**config.mk**
```make
export PLATFORM = ihp-sg13g2
export DESIGN_NAME = datapath_sequencer
export DESIGN_NICKNAME = d
export VERILOG_FILES = /design/src/rtl/datapath_sequencer.sv
export SDC_FILE = /design/constraint.sdc
export NUM_CORES = 1
export LEC_CHECK = 0
export BUFFER_PORTS_ARGS = -buffer_cell sg13g2_buf_2
export CAP_MARGIN = 0
export CELL_PAD_IN_SITES_DETAIL_PLACEMENT = 0
export CELL_PAD_IN_SITES_GLOBAL_PLACEMENT = 1
export CORE_MARGIN = 18
export CORE_UTILIZATION = 34
export CTS_BUF_LIST = sg13g2_buf_16
export DETAILED_ROUTE_END_ITERATION = 8
export PLACE_DENSITY_LB_ADDON = 0.1
export SLEW_MARGIN = 20
export SYNTH_ARGS = -nofsm -noshare
export SYNTH_HDL_FRONTEND = slang
export SYNTH_SLANG_ARGS = --single-unit
```
**constraint.sdc**
```tcl
create_clock -name clk -period 2.2 [get_ports clk]
set_input_delay 0.55 -clock clk [delete_from_list [all_inputs] [get_ports clk]]
set_output_delay 0.55 -clock clk [all_outputs]
set_load 0.005 [all_outputs]
```
**src/rtl/datapath_sequencer.sv**
```systemverilog
// Multi-cycle sequencer that latches instructions and drives the 64-bit datapath control word.
// Optional SEQ_PERF_EN adds instr_count/cycle_count performance counters.
module datapath_sequencer (
  input  logic        clk,
  input  logic        rst,
  input  logic [31:0] instr,
  input  logic        instr_valid,
  output logic        instr_ready,
  input  logic [4:0]  status,
  output logic [63:0] k,
  output logic [4:0]  reg_addr,
  output logic [4:0]  a_addr,
  output logic [4:0]  b_addr,
  output logic [4:0]  fs,
  output logic        reg_w,
  output logic        b_sel,
  output logic        b_en,
  output logic        alu_en,
  output logic        mem_en,
  output logic        chip_sel,
  output logic        mem_w,
  output logic        mem_r,
  output logic        stat_en,
  output logic        c0,
  output logic [1:0]  ps,
  output logic        pc_sel,
  output logic        done,
  output logic        illegal
`ifdef SEQ_PERF_EN
  ,
  output logic [31:0] instr_count,
  output logic [31:0] cycle_count
`endif
);

  localparam int unsigned IW = 32;
  localparam int unsigned DW = 64;
  localparam int unsigned IMMW = 8;

  localparam logic [4:0] FS_ADD  = 5'b01000;
  localparam logic [1:0] PS_HOLD = 2'b00;
  localparam logic [1:0] PS_INC  = 2'b01;
  localparam logic [1:0] PS_LOAD = 2'b10;
  localparam logic [1:0] PS_OFFS = 2'b11;

  localparam logic [3:0] OP_NOP   = 4'd0;
  localparam logic [3:0] OP_ALUR  = 4'd1;
  localparam logic [3:0] OP_ALUI  = 4'd2;
  localparam logic [3:0] OP_ALURS = 4'd3;
  localparam logic [3:0] OP_ALUIS = 4'd4;
  localparam logic [3:0] OP_LDR   = 4'd5;
  localparam logic [3:0] OP_STR   = 4'd6;
  localparam logic [3:0] OP_B     = 4'd7;
  localparam logic [3:0] OP_BCOND = 4'd8;

  typedef enum logic [2:0] {
    S_IDLE  = 3'd0,
    S_EXEC  = 3'd1,
    S_MADDR = 3'd2,
    S_MRD   = 3'd3,
    S_MWB   = 3'd4,
    S_MWR   = 3'd5
  } state_e;

  state_e          state_q, state_d;
  logic [IW-1:0]   ir_q, ir_d;
  logic            live_q;
  logic            accept_c;
  logic            taken_c;
  logic            status_unused;

  logic [3:0]      op;
  logic [4:0]      f_fld, rd_fld, rn_fld, rm_fld;
  logic [IMMW-1:0] imm;
  logic            flag_v, flag_c, flag_n, flag_z;

  assign op     = ir_q[31:28];
  assign f_fld  = ir_q[27:23];
  assign rd_fld = ir_q[22:18];
  assign rn_fld = ir_q[17:13];
  assign rm_fld = ir_q[12:8];
  assign imm    = ir_q[7:0];

  assign flag_v = status[4];
  assign flag_c = status[3];
  assign flag_n = status[2];
  assign flag_z = status[1];
  assign status_unused = status[0];

  assign accept_c = instr_valid & instr_ready;
  assign ir_d     = accept_c ? instr : ir_q;

  // live_q holds instr_ready low until the first edge after reset release
  always_ff @(posedge clk or negedge rst) begin
    if (!rst) begin
      state_q <= S_IDLE;
      ir_q    <= '0;
      live_q  <= 1'b0;
    end else begin
      state_q <= state_d;
      ir_q    <= ir_d;
      live_q  <= 1'b1;
    end
  end

  always_comb begin
    state_d = state_q;
    case (state_q)
      S_IDLE: begin
        if (accept_c) begin
          if ((instr[31:28] == OP_LDR) || (instr[31:28] == OP_STR)) state_d = S_MADDR;
          else                                                      state_d = S_EXEC;
        end
      end
      S_EXEC:  state_d = S_IDLE;
      S_MADDR: state_d = (op == OP_LDR) ? S_MRD : S_MWR;
      S_MRD:   state_d = S_MWB;
      S_MWB:   state_d = S_IDLE;
      S_MWR:   state_d = S_IDLE;
      default: state_d = S_IDLE;
    endcase
  end

  // Branch condition from cc = rd[2:0]; odd codes are the negated sense
  always_comb begin
    taken_c = 1'b0;
    case (rd_fld[2:0])
      3'd0: taken_c =  flag_z;
      3'd1: taken_c = ~flag_z;
      3'd2: taken_c =  flag_c;
      3'd3: taken_c = ~flag_c;
      3'd4: taken_c =  flag_n;
      3'd5: taken_c = ~flag_n;
      3'd6: taken_c =  flag_v;
      3'd7: taken_c = ~flag_v;
      default: taken_c = 1'b0;
    endcase
  end

  always_comb begin
    instr_ready = 1'b0;
    k           = '0;
    reg_addr    = '0;
    a_addr      = '0;
    b_addr      = '0;
    fs          = '0;
    reg_w       = 1'b0;
    b_sel       = 1'b0;
    b_en        = 1'b0;
    alu_en      = 1'b0;
    mem_en      = 1'b0;
    chip_sel    = 1'b0;
    mem_w       = 1'b0;
    mem_r       = 1'b0;
    stat_en     = 1'b0;
    c0          = 1'b0;
    ps          = PS_HOLD;
    pc_sel      = 1'b0;
    done        = 1'b0;
    illegal     = 1'b0;

    if (state_q != S_IDLE) begin
      reg_addr = rd_fld;
      a_addr   = rn_fld;
      b_addr   = rm_fld;
    end

    case (state_q)
      S_IDLE: instr_ready = live_q;
      S_EXEC: begin
        done = 1'b1;
        ps   = PS_INC;
        case (op)
          OP_NOP: ;
          OP_ALUR, OP_ALURS, OP_ALUI, OP_ALUIS: begin
            fs      = f_fld;
            alu_en  = 1'b1;
            reg_w   = 1'b1;
            stat_en = (op == OP_ALURS) || (op == OP_ALUIS);
            if ((op == OP_ALUI) || (op == OP_ALUIS)) begin
              b_sel = 1'b1;
              k     = DW'(imm);
            end
          end
          OP_B, OP_BCOND: begin
            if ((op == OP_B) || taken_c) begin
              pc_sel = 1'b1;
              k      = {{(DW-IMMW){imm[IMMW-1]}}, imm};
              ps     = PS_OFFS;
            end
          end
          default: illegal = 1'b1;
        endcase
      end
      // Address generation: rn + zero-extended imm through the ALU
      S_MADDR: begin
        fs     = FS_ADD;
        b_sel  = 1'b1;
        k      = DW'(imm);
        mem_en = 1'b1;
      end
      S_MRD: begin
        mem_r  = 1'b1;
        mem_en = 1'b1;
      end
      S_MWB: begin
        chip_sel = 1'b1;
        mem_r    = 1'b1;
        reg_w    = 1'b1;
        ps       = PS_INC;
        done     = 1'b1;
      end
      S_MWR: begin
        b_en   = 1'b1;
        mem_w  = 1'b1;
        mem_en = 1'b1;
        ps     = PS_INC;
        done   = 1'b1;
      end
      default: ;
    endcase
  end

`ifdef SEQ_PERF_EN
  logic [31:0] instr_count_q, cycle_count_q;

  always_ff @(posedge clk or negedge rst) begin
    if (!rst) begin
      instr_count_q <= '0;
      cycle_count_q <= '0;
    end else begin
      instr_count_q <= instr_count_q + 32'(done);
      cycle_count_q <= cycle_count_q + 32'd1;
    end
  end

  assign instr_count = instr_count_q;
  assign cycle_count = cycle_count_q;
`endif

endmodule

```
=== Word-level counts from Yosys, hierarchy flattened ===
Index checks and enable logic that the tools add are counted.

* Eq/ne operators: 22
* Bitwise logic cells: 5
* Muxes and demuxes: 36
* Reductions and logical operators: 15

{| class="wikitable"
|+ Operators with widths
! operator !! count
|-
| $pmux W64 S2 || 2
|-
| $mux W64 || 1
|-
| $eq A4 B3 Y1 const B || 5
|-
| $mux W5 || 4
|-
| $eq A3 B3 Y1 const B || 6
|-
| $mux W1 || 17
|-
| $eq A3 B2 Y1 const B || 4
|-
| $pmux W5 S2 || 1
|-
| $pmux W3 S3 || 1
|-
| $eq A4 B2 Y1 const B || 2
|-
| $mux W8 || 1
|-
| $pmux W1 S8 || 1
|-
| $reduce_or A7 Y1 || 1
|-
| $eq A3 B1 Y1 const B || 2
|-
| $logic_not A3 Y1 || 2
|-
| $mux W2 || 3
|-
| $mux W3 || 2
|-
| $reduce_or A2 Y1 || 3
|-
| $reduce_or A3 Y1 || 2
|-
| $eq A4 B1 Y1 const B || 1
|-
| $eq A4 B4 Y1 const B || 1
|-
| $logic_not A4 Y1 || 1
|-
| $logic_or A1 B1 Y1 || 4
|-
| $not A1 Y1 || 4
|-
| other kinds (6) || 7
|}

* Output and inout port bits: 100
* Word-level logic and storage cells: 81
* Flip-flop bits (word level): 36
* Input port bits: 40

=== Logic depth before layout (Yosys ltp) ===
Gate-level depths: netlist of the first run.

* Word-level depth: 6
* Gate-level depth with buffers: 6
* Gate-level depth less buffers: 4

=== Worst setup path after synthesis of the first run ===
Ideal clock, no wire load.

* Path kind: input-to-output
* From: in status[4]
* To: out k[10]
* Arrival: 1583 ps
* Cell stages on the path: 5
* Buffers on the path: 1
* Slack: 67 ps
* Required time: 1650 ps
* Path through: mux4_1 > xor2_1 > a21o_1 > and2_1 > buf_1

* Cells in the longest elaborated chain, start to end: 6

{| class="wikitable"
|+ RTL lines
! item !! line !! source
|-
| start, declared || 9 || <nowiki>input logic [4:0] status,</nowiki>
|-
| $not A1 Y1 || 135 || <nowiki>3'd7: taken_c = ~flag_v;</nowiki>
|-
| $pmux W1 S8 (*) || 127 || <nowiki>case (rd_fld[2:0])</nowiki>
|-
| $logic_or A1 B1 Y1 (*) || 186 || <nowiki>if ((op == OP_B) || taken_c) begin</nowiki>
|-
| $mux W64 (*) || 186 ||
|-
| $pmux W64 S2 (*) || 173 || <nowiki>case (op)</nowiki>
|-
| $pmux W64 S2 (*) || 168 || <nowiki>case (state_q)</nowiki>
|-
| end, declared || 10 || <nowiki>output logic [63:0] k,</nowiki>
|}

Mark *: on every way between the ends. The rest lies on a longest branch, timed or not.

=== Worst setup path after layout of the first run ===
* From: in status[4]
* To: out k[61]

The elaborated chain is that of the path after synthesis.

==> results by group, run 1 <==
Floorplanning
  • Initial Util: 0.353
  • Num rows: 27
  • Top Ports: 140
  • Core footprint: 10700 µm²
  • Die Width: 141 µm
  • Die area: 20000 µm²
  • Die Span Y: 141 µm
  • Tap cells: 0

Setup path
  • Crit start category: input pin
  • Endpoint class of the critical path: output pin
  • CP delay by family, top: buffers and inverters
  • CP Max Fanout: 8
  • Arr. time, crit path: 1.57 ns
  • Critical path buffers and inverters: 4
  • Crit-path max cell delay: 0.20 ns
  • Slowest stage cell, crit path: mux4_1
  • Worst path cell trace: buf_2, mux4_1, xor2_1, a21o_1, and2_2, buf_1, buf_4, buf_2
  • Crit path kind: in -> out
  • Most frequent CP cell: buf_2
  • Critical Path RT: 1.65 ns

Logic synthesis
  • Average cell area after synthesis: 17.0 µm²
  • Syn Nets: 262
  • Yosys warns: 1
  • Cell area after synthesis: 3770 µm²
  • Share of the yosys chip area belonging to registers: 0.468
  • Seq cells post-synth: 36
  • Distinct cells, synth: 30
  • Synth Flop Type: dfrbpq_1
  • Cell count after synthesis: 222

Cells and area
  • Fin cells: 331
  • Sequential cell area: 1760 µm²
  • Area of the multi-input gates: 1430 µm²
  • Fillers: 652
  • Final instance area: 5160 µm²
  • Fin util: 0.483
  • # diodes: 0
  • Final Net Count: 369
  • Share of post-route cells with drive strength above 1: 0.505
  • Synth-to-Final Area Change: 36.9%

Timing
  • Endpoints failing setup: 0
  • Final Skew: 0.00225 ns
  • Period minus WS final: 2.12 ns
  • FMAX: 472 MHz
  • Fin. max-slew vios: 0
  • Tcrit/Tclk final: 0.963
  • Slew margin rel.: 0.873
  • Worst slew pin tran: 0.319 ns
  • Fin. Hold Viols: 0
  • Max-fanout violation count: 0
  • Hold slack: 0.311 ns

Power and ir drop
  • PD cells: 605 nW/µm²
  • Leakage: 385 nW
  • Max VDD drop: 0.00522 V
  • Overall Power: 0.00312 W

Routing
  • WL Metal3: 4.50 mm
  • Via-per-instance ratio: 4.95
  • Metal4 Wirelength: 1 µm
  • Post-Route WL: 8.97 mm
  • TritonRoute pass-1 iters: 4
  • Final antenna-violating net count: 0
  • Via Count: 1640
  • DR WL/cell: 27.1 µm
  • Metal2 WL: 4.46 mm
  • Initial DRC count: 63
  • # DRC: 0
  • Top sig layer: Metal4

Placed design
  • Routability Congestion: 0.535
  • Placed wire-length estimate: 7.44 mm
  • IO buf count: 137
  • Placed Instances: 315
  • Area after DPL: 4690 µm²

Clocking
  • Root Buffer: buf_16
  • Sink Count: 36
  • Total CTS buffers: 9
  • CTS tree: built
  • H-tree levels: 3
  • Hold buffer count at cts: 0
  • Clock Latency Late Sink: 0.16 ns
  • Max clock buf depth: 2
  • Worst-path clk slew: 0.02 ns

Job
  • MaxCap Viol Count: 0

Global routing
  • Largest net degree at the start of global routing: 9
  • Congestion Overflow GR: 0
  • First-pass GRT wire length: 13.2 mm
  • Initial antenna violation count: 0
  • Vias in the first global route: 1830
  • Global-route usage over all layers: 0.0610

Run status
  • Status: completed

Min path
  • Min-Delay Path Class: reg -> reg
## cell usage after synthesis, types with 5 or more instances
master    number  area, µm²
nor2b_2        8        102
and2_1         7       63.5
buf_1         61        443
nand2b_1       5       45.4
buf_4          5       72.6
dfrbpq_1      36       1760
mux2_1        32        581
nor2_1         5       36.3
nor2b_1       18        163
## flip-flops by register name, indices dropped and copies added, names as in the netlist
name and flops:
ir_q 32, live_q 1, state_q 3
## cells by family after synthesis
logic type / synth area share
other cells: 0.00385
mux: 0.164
buf+inv: 0.150
flops: 0.468
xor+xnor: 0.0192
compound gates: 0.0399
simple gates: 0.155
## layout make-up
| type | count | share of cell area |
|---|---|---|
| flip-flops and latches | 36 | 0.342 |
| repair buffers | 165 | 0.291 |
| multi-input cells | 111 | 0.277 |
| clock buffers | 9 | 0.0791 |
| clock inverters | 4 | 0.00422 |
| inverters | 4 | 0.00422 |
| tie cells | 2 | 0.00281 |
## metal layers
metal / vias to the layer above / GRT usage
Metal5: - / 0
Metal3: 2 / 0.108
Metal1: 913 / -
Metal4: 0 / 0
Metal2: 725 / 0.139
## cell usage in the layout (no fill, tap or decap), types with 5 or more instances in the layout
cell type and n:
nor2b_1 18, buf_2 141, and2_1 6, nor2_1 5
buf_16 9, nand2b_1 5, inv_1 8, nor2b_2 8
dfrbpq_1 36, mux2_1 32, buf_1 20
## path summary, 6_finish.rpt
kind	endpoint	slack, ns	cells past startpoint	from
worst max-delay path	k[61]	0.08	8	status[4]
worst min-delay path	ir_q[14]	0.31	1	ir_q[14]
worst max register to register	ir_q[28]	0.84	4	state_q[2]
worst min register to register	ir_q[14]	0.31	1	ir_q[14]
max in group asynchronous	ir_q[7]	1.07	3	rst
min in group asynchronous	state_q[2]	0.66	1	rst
## stage by stage
stage,TNS [ns],worst slack (ns)
6_report,0,0.0822
5_1_grt,-0.192,-0.0158
4_1_cts,0,0.0149
3_5_place_dp,0,0.00605
3_3_place_gp,0,0.0216
2_1_floorplan,0,0.0675
## worst register-to-register path: stages (launching register included)
cell,delay [ns]
dfrbpq_1,0.25
nor3_2,0.24
nand3_1,0.34
buf_1,0.24
mux2_1,0.17
## timing repair
| action | 4_1_cts | 5_1_grt |
|---|---|---|
| setup endpoints to repair | 8 | 41 |
| gates resized for setup | 0 | 6 |
| pin swaps | 1 | 1 |
| setup buffers | 1 | 2 |
## power breakdown
part           total [W]  switching [W]  internal (W)
Clock           0.000825       0.000226      0.000598
Combinational   0.000889       0.000334      0.000555
Sequential       0.00141       0.000132       0.00128
(Power assumes the default switching activity.)
==> run 2, diff against run 1 <==
Settings changed: ABC_AREA from default to 1, CORE_UTILIZATION 34 to 33, HOLD_SLACK_MARGIN from default to 0.1.
==> run 2 against run 1 <==
Compared with the run above:
- synthesized cell count increased by 17%
- clock power decreased by 0.7%
- sequential power decreased by 4%
- utilization increased by 2.8 points
- maximum frequency increased by 3.0%
- design area increased by 6.7%
- global-route usage increased by 0.22 points
- synthesized area decreased by 1.4%
- largest power group unchanged
- highest routed layer unchanged
==> results by group, run 2 <==
Power and ir drop
  • Cell internal pwr: 0.00235 W (-3.6%)
  • Max VDD drop: 0.00253 V (-52%)
  • Switching part of the total: 0.232 (+0.0103)
  • Flop pwr share: 0.443 (-0.008)
  • PD cells: 555 nW/µm² (-8.4%)
  • Switch Pwr: 0.000708 W (+2.3%)
  • Comb pwr share: 0.289 (+0.004)
  • Clk network pwr share: 0.268 (+0.004)
  • Leakage: 373 nW (-3.2%)

Floorplanning
  • Core footprint: 10800 µm² (+0.92%)
  • Die area: 20200 µm² (+1.1%)
  • Tap cells: 0 (unchanged)
  • Die Span Y: 142 µm (+0.57%)
  • Die Width: 142 µm (+0.57%)
  • Top Ports: 140 (unchanged)
  • Initial Util: 0.345 (-0.00826)
  • Num rows: 27 (unchanged)

Placed design
  • Routability Congestion: 0.527 (-1.4%)
  • IO buf count: 137 (unchanged)
  • Area after DPL: 4880 µm² (+4.1%)
  • Placed wire-length estimate: 7.61 mm (+2.3%)
  • Placed Instances: 357 (+13%)

Cells and area
  • Final Net Count: 414 (+12%)
  • Top Registers: ir_q x32, state_q x3, live_q x1
  • Fin cells: 376 (+14%)
  • Commonest non-fill, non-tap cell in the layout: buf_2
  • Fillers: 673 (+3.2%)
  • Share of post-route cells with drive strength above 1: 0.465 (-0.0391)
  • Max reg flops: 32 (unchanged)
  • Most frequent cells in the layout: buf_2 (130), dfrbpq_1 (36), inv_1 (26), a21oi_1 (24), buf_1 (24)
  • Final instance area: 5510 µm² (+6.7%)
  • # diodes: 0 (unchanged)
  • Synth-to-Final Area Change: 48.2%
  • Most flop-heavy register: ir_q

Setup path
  • Crit path kind: in -> out
  • Worst path cell trace: buf_2, nand2_1, nand2_1, nand2_1, nand3_1, nand3_1, nand2_1, nand2_2, nor2_2, buf_8, buf_16, buf_16, buf_16, buf_16, buf_8
  • R2R setup slack: 1.01 ns (+0.17 ns)
  • CP delay by family, top: simple AND/OR/NAND/NOR gates
  • Worst r2r dst: ir_q[7]
  • Arr. time, crit path: 1.51 ns (-0.06 ns)
  • Endpoint class of the critical path: output pin
  • CP Max Fanout: 8 (unchanged)
  • Crit start category: input pin
  • Crit-path max cell delay: 0.09 ns (-0.11 ns)
  • Worst Reg-to-Reg Cells: 8 (+4)
  • Slowest stage cell, crit path: nand3_1
  • Critical Path RT: 1.65 ns (about the same)
  • Critical path buffers and inverters: 7 (+3)
  • R2R Path Start: state_q[0]

Timing
  • Endpoints failing setup: 0 (unchanged)
  • Setup TNS: 0 ns (unchanged)
  • Tcrit/Tclk final: 0.935 (-0.0278)
  • RSZ-0062 raised after global routing: false
  • Slew margin rel.: 0.902 (+0.0292)
  • Period minus WS final: 2.06 ns (-0.0611 ns)
  • Max-fanout violation count: 0 (unchanged)
  • Fin. Hold Viols: 0 (unchanged)
  • Final Skew: 0.00268 ns (+0.000432 ns)
  • FMAX: 486 MHz (+3.0%)
  • Worst slew pin tran: 0.246 ns (-0.0733 ns)
  • Fin. max-slew vios: 0 (unchanged)

Logic synthesis
  • Top cells by instance count after synthesis: buf_1 (62), dfrbpq_1 (36), a21oi_1 (27)
  • Average cell area after synthesis: 14.3 µm² (-16%)
  • Seq cells post-synth: 36 (unchanged)
  • Synth Flop Type: dfrbpq_1
  • Syn Nets: 299 (+14%)
  • Count leader, synth: buf_1
  • Ranking of synthesized cells by area: dfrbpq_1 (47%), buf_1 (12%), mux2_1 (8.3%)
  • Cell count after synthesis: 259 (+17%)
  • Yosys warns: 1 (unchanged)
  • Share of the yosys chip area belonging to registers: 0.475 (+0.00685)
  • Yosys top cell area share: 0.475 (+0.00685)
  • Distinct cells, synth: 25 (-17%)
  • Cell area after synthesis: 3720 µm² (-1.4%)
  • Cell taking the most area after synthesis: dfrbpq_1

Min path
  • Min-Delay Path Class: reg -> reg
  • Hold path cells: 2 (+1)
  • Hold EP: ir_q[1]
  • Hold Path Origin: ir_q[1]

Routing
  • TritonRoute pass-1 iters: 4 (unchanged)
  • # DRC: 0 (unchanged)
  • Post-Route WL: 9.24 mm (+3.0%)
  • Via-per-instance ratio: 4.81 (-2.9%)
  • DR WL/cell: 24.6 µm (-9.3%)
  • Via Count: 1809 (+10%)
  • Initial DRC count: 56 (-11%)
  • Final antenna-violating net count: 0 (unchanged)

Clocking
  • Root Buffer: buf_16
  • H-tree levels: 3 (unchanged)
  • Sink Count: 36 (unchanged)
  • Clock Latency Late Sink: 0.16 ns (about the same)
  • Max clock buf depth: 2 (unchanged)
  • Hold buffer count at cts: 0 (unchanged)
  • Worst-path clk slew: 0.02 ns (about the same)
  • CTS tree: built
  • Total CTS buffers: 9 (unchanged)

Global routing
  • Largest net degree at the start of global routing: 9 (unchanged)
  • Initial antenna violation count: 0 (unchanged)
  • First-pass GRT wire length: 13.9 mm (+5.3%)
  • Congestion Overflow GR: 0 (unchanged)
  • Vias in the first global route: 1990 (+8.7%)
  • Global-route usage over all layers: 0.0632 (+0.00218)

Job
  • MaxCap Viol Count: 0 (unchanged)

Run status
  • Status: completed
## run 2: logic make-up after synthesis
family	after synthesis	synth area share
AOI/OAI and AO/OA	34	0.0864
buffers and inverters	91	0.173
DFF	36	0.475
other	2	0.00391
and+or+nand+nor	79	0.179
muxes	17	0.0830
## run 2: layout make-up
cell class / count / area [µm²] / area share
clock buffers: 9 / 408 / 0.0741
clock inverters: 4 / 21.8 / 0.00395
inverters: 26 / 149 / 0.0270
multi-input cells: 130 / 1330 / 0.242
flip-flops and latches: 36 / 1760 / 0.320
tie cells: 2 / 14.5 / 0.00264
repair buffers: 169 / 1820 / 0.330
## run 2: power by group through the flow
stage | Combinational [W] | Sequential [W] | Clock (W)
after floorplan | 0.000500 | 0.00133 | 0
final | 0.000883 | 0.00135 | 0.000819
after detailed placement | 0.000864 | 0.00136 | 0
after CTS | 0.000909 | 0.00136 | 0.000830
after global placement | 0.000859 | 0.00136 | 0
after global routing | 0.000995 | 0.00137 | 0.000859
## run 2: worst min-delay path, delay by kind of cell (launching register included)
family                 cells  cell delay (ns)
buffers and inverters      1             0.04
flip-flops                 1             0.16
AO/OA/AOI/OAI              1             0.05
## run 2: metal layers
| layer | vias to the layer above | part of all wire | GRT usage | wire [µm] |
|---|---|---|---|---|
| Metal3 | 4 | 0.45 | 0.101 | 4150 |
| Metal2 | 777 | 0.55 | 0.159 | 5080 |
| Metal4 | 0 | 0.0017 | 0 | 16 |
| Metal5 | - | 0 | 0 | 0 |
| Metal1 | 1028 | - | - | - |
## run 2: what timing repair did
item	in CTS	in global routing
endpoints found under the setup margin	15	45
setup buffers	9	0
pin swaps	4	4
gates resized for setup	15	7
## run 2: worst max-delay path by stage
stage	start	endpoint	slack, ns	cells after the start
2_1_floorplan	status[1]	k[10]	0.08	9
3_3_place_gp	status[1]	k[23]	-0.10	17
3_5_place_dp	status[4]	k[41]	-0.12	17
4_1_cts	status[2]	k[49]	-0.002	17
5_1_grt	status[4]	k[3]	0.02	14
6_report	status[3]	k[16]	0.14	15
## run 2: metrics by stage
step / total power, W / utilization / hold slack (ns) / setup WS (ns)
2_1_floorplan: 0.00183 / - / 0.269 / 0.0813
3_3_place_gp: 0.00221 / 0.453 / 0.281 / -0.103
3_5_place_dp: 0.00222 / 0.453 / 0.288 / -0.124
4_1_cts: 0.00310 / 0.516 / 0.295 / -0.00183
5_1_grt: 0.00323 / 0.511 / 0.302 / 0.0242
6_report: 0.00305 / 0.511 / 0.289 / 0.143
==> run 3, diff against run 2 <==
Settings changed: RECOVER_POWER from default to 50.
==> run 3 against run 2 <==
Compared with the run above:
- design area fell by 0.82%
- non-clock buffer count is the same
- setup slack better by 0.00084 ns
- maximum frequency hardly changed
- flip-flop and latch count unchanged
- first-iteration DRC count down 7.1%
- clock-buffer cell count stayed put
- clock power about the same
- global-route usage stayed put
- clock skew about the same
==> results by group, run 3 (same netlist as run 2, synthesis figures left out) <==
Routing
  • # DRC: 0 (unchanged)
  • Final antenna-violating net count: 0 (unchanged)
  • DR WL/cell: 24.6 µm (unchanged)
  • Post-Route WL: 9.24 mm (unchanged)
  • Initial DRC count: 52 (-7.1%)
  • Via-per-instance ratio: 4.80 (-0.33%)
  • TritonRoute pass-1 iters: 4 (unchanged)
  • Via Count: 1803 (-0.33%)

Setup path
  • Critical Path RT: 1.65 ns (about the same)
  • CP Max Fanout: 8 (unchanged)
  • Endpoint class of the critical path: output pin
  • Arr. time, crit path: 1.51 ns (about the same)
  • Worst Reg-to-Reg Cells: 8 (unchanged)
  • R2R setup slack: 0.86 ns (-0.15 ns)
  • Crit start category: input pin
  • Crit path kind: in -> out

Timing
  • Setup TNS: 0 ns (unchanged)
  • FMAX: 486 MHz (about the same)
  • Max-fanout violation count: 0 (unchanged)
  • Endpoints failing setup: 0 (unchanged)
  • Hold slack: 0.289 ns (unchanged)
  • Final Skew: 0.00277 ns (+0.0000849 ns)
  • RSZ-0062 raised after global routing: false
  • Worst slew pin tran: 0.245 ns (-0.000698 ns)
  • Fin. Hold Viols: 0 (unchanged)
  • Fin. max-slew vios: 0 (unchanged)
  • Period minus WS final: 2.06 ns (-0.000839 ns)
  • Slew margin rel.: 0.902 (about the same)
  • Tcrit/Tclk final: 0.934 (about the same)

Cells and area
  • Most flop-heavy register: ir_q
  • Final Net Count: 414 (unchanged)
  • Most frequent cells in the layout: buf_2 (118), buf_1 (36), dfrbpq_1 (36), inv_1 (27), a21oi_1 (25)
  • Commonest non-fill, non-tap cell in the layout: buf_2
  • # diodes: 0 (unchanged)
  • Final instance area: 5460 µm² (-0.82%)
  • Top Registers: ir_q x32, state_q x3, live_q x1
  • Max reg flops: 32 (unchanged)
  • Synth-to-Final Area Change: 47.0%
  • Fin cells: 376 (unchanged)
  • Share of post-route cells with drive strength above 1: 0.418 (-0.0479)

Floorplanning
  • Top Ports: 140 (unchanged)
  • Die Width: 142 µm (unchanged)
  • Core footprint: 10800 µm² (unchanged)
  • Num rows: 27 (unchanged)
  • Tap cells: 0 (unchanged)
  • Initial Util: 0.345 (unchanged)
  • Die Span Y: 142 µm (unchanged)
  • Die area: 20200 µm² (unchanged)

Clocking
  • Worst-path clk slew: 0.02 ns (about the same)
  • H-tree levels: 3 (unchanged)
  • Max clock buf depth: 2 (unchanged)
  • Sink Count: 36 (unchanged)
  • Clock Latency Late Sink: 0.16 ns (about the same)
  • Root Buffer: buf_16
  • Total CTS buffers: 9 (unchanged)
  • CTS tree: built

Placed design
  • Placed wire-length estimate: 7.61 mm (unchanged)
  • IO buf count: 137 (unchanged)
  • Area after DPL: 4880 µm² (unchanged)
  • Routability Congestion: 0.527 (unchanged)
  • Placed Instances: 357 (unchanged)

Global routing
  • First-pass GRT wire length: 13.9 mm (unchanged)
  • Vias in the first global route: 1990 (unchanged)
  • Congestion Overflow GR: 0 (unchanged)
  • Largest net degree at the start of global routing: 9 (unchanged)
  • Initial antenna violation count: 0 (unchanged)
  • Global-route usage over all layers: 0.0632 (unchanged)

Min path
  • Min-Delay Path Class: reg -> reg
  • Hold path cells: 2 (unchanged)

Power and ir drop
  • PD cells: 555 nW/µm² (+0.16%)
  • Overall Power: 0.00303 W (-0.66%)
  • Leakage: 372 nW (about the same)
  • Max VDD drop: 0.00254 V (+0.50%)

Job
  • MaxCap Viol Count: 0 (unchanged)

Run status
  • Status: completed
[run 3: through the flow]
stage / util / worst slack (ns)
5_1_grt: 0.507 / 0.0248
6_report: 0.507 / 0.144
2_1_floorplan: - / 0.0813
3_3_place_gp: 0.453 / -0.103
3_5_place_dp: 0.453 / -0.124
4_1_cts: 0.516 / -0.00183
[run 3: area by class of cell]
cell class / instances / area (µm²)
Fill cell: 684 / 5320
Timing Repair Buffer: 169 / 1790
Sequential cell: 36 / 1760
Multi-Input combinational cell: 130 / 1310
Clock buffer: 9 / 408
Inverter: 26 / 147
Clock inverter: 4 / 21.8
Tie cell: 2 / 14.5
[run 3: path summary, 6_finish.rpt]
path / from / end
min in group asynchronous: rst / ir_q[21]
max reg2reg: state_q[0] / ir_q[7]
min reg2reg: ir_q[1] / ir_q[1]
max: status[3] / k[16]
max in group asynchronous: rst / ir_q[12]
min: ir_q[1] / ir_q[1]
[run 3: repair_timing]
item,CTS,global route
setup buffers,9,0
endpoints found under the setup margin,15,45
pin swaps,4,4
resized for setup,15,7
cloned,0,0
hold buffers,0,0
[run 3: critical path: stages]
cell	delay, ns
buf_2	0.05
nand2_1	0.06
nand2_1	0.05
nand2_1	0.05
nand3_1	0.04
nand3_1	0.09
nand2_1	0.06
nand2_2	0.05
nor2_2	0.08
buf_8	0.09
buf_16	0.07
buf_16	0.06
buf_16	0.06
buf_16	0.07
buf_8	0.07
[run 3: power by group]
part           internal [W]  switching [W]
combinational      0.000468       0.000397
clock              0.000598       0.000221
sequential          0.00127      0.0000841
[run 3: per-layer routing]
metal	track usage	vias up	routed length [µm]
Metal3	0.101	4	4160
Metal4	0	0	19
Metal2	0.159	770	5060
Metal1	-	1029	-
Metal5	0	-	0
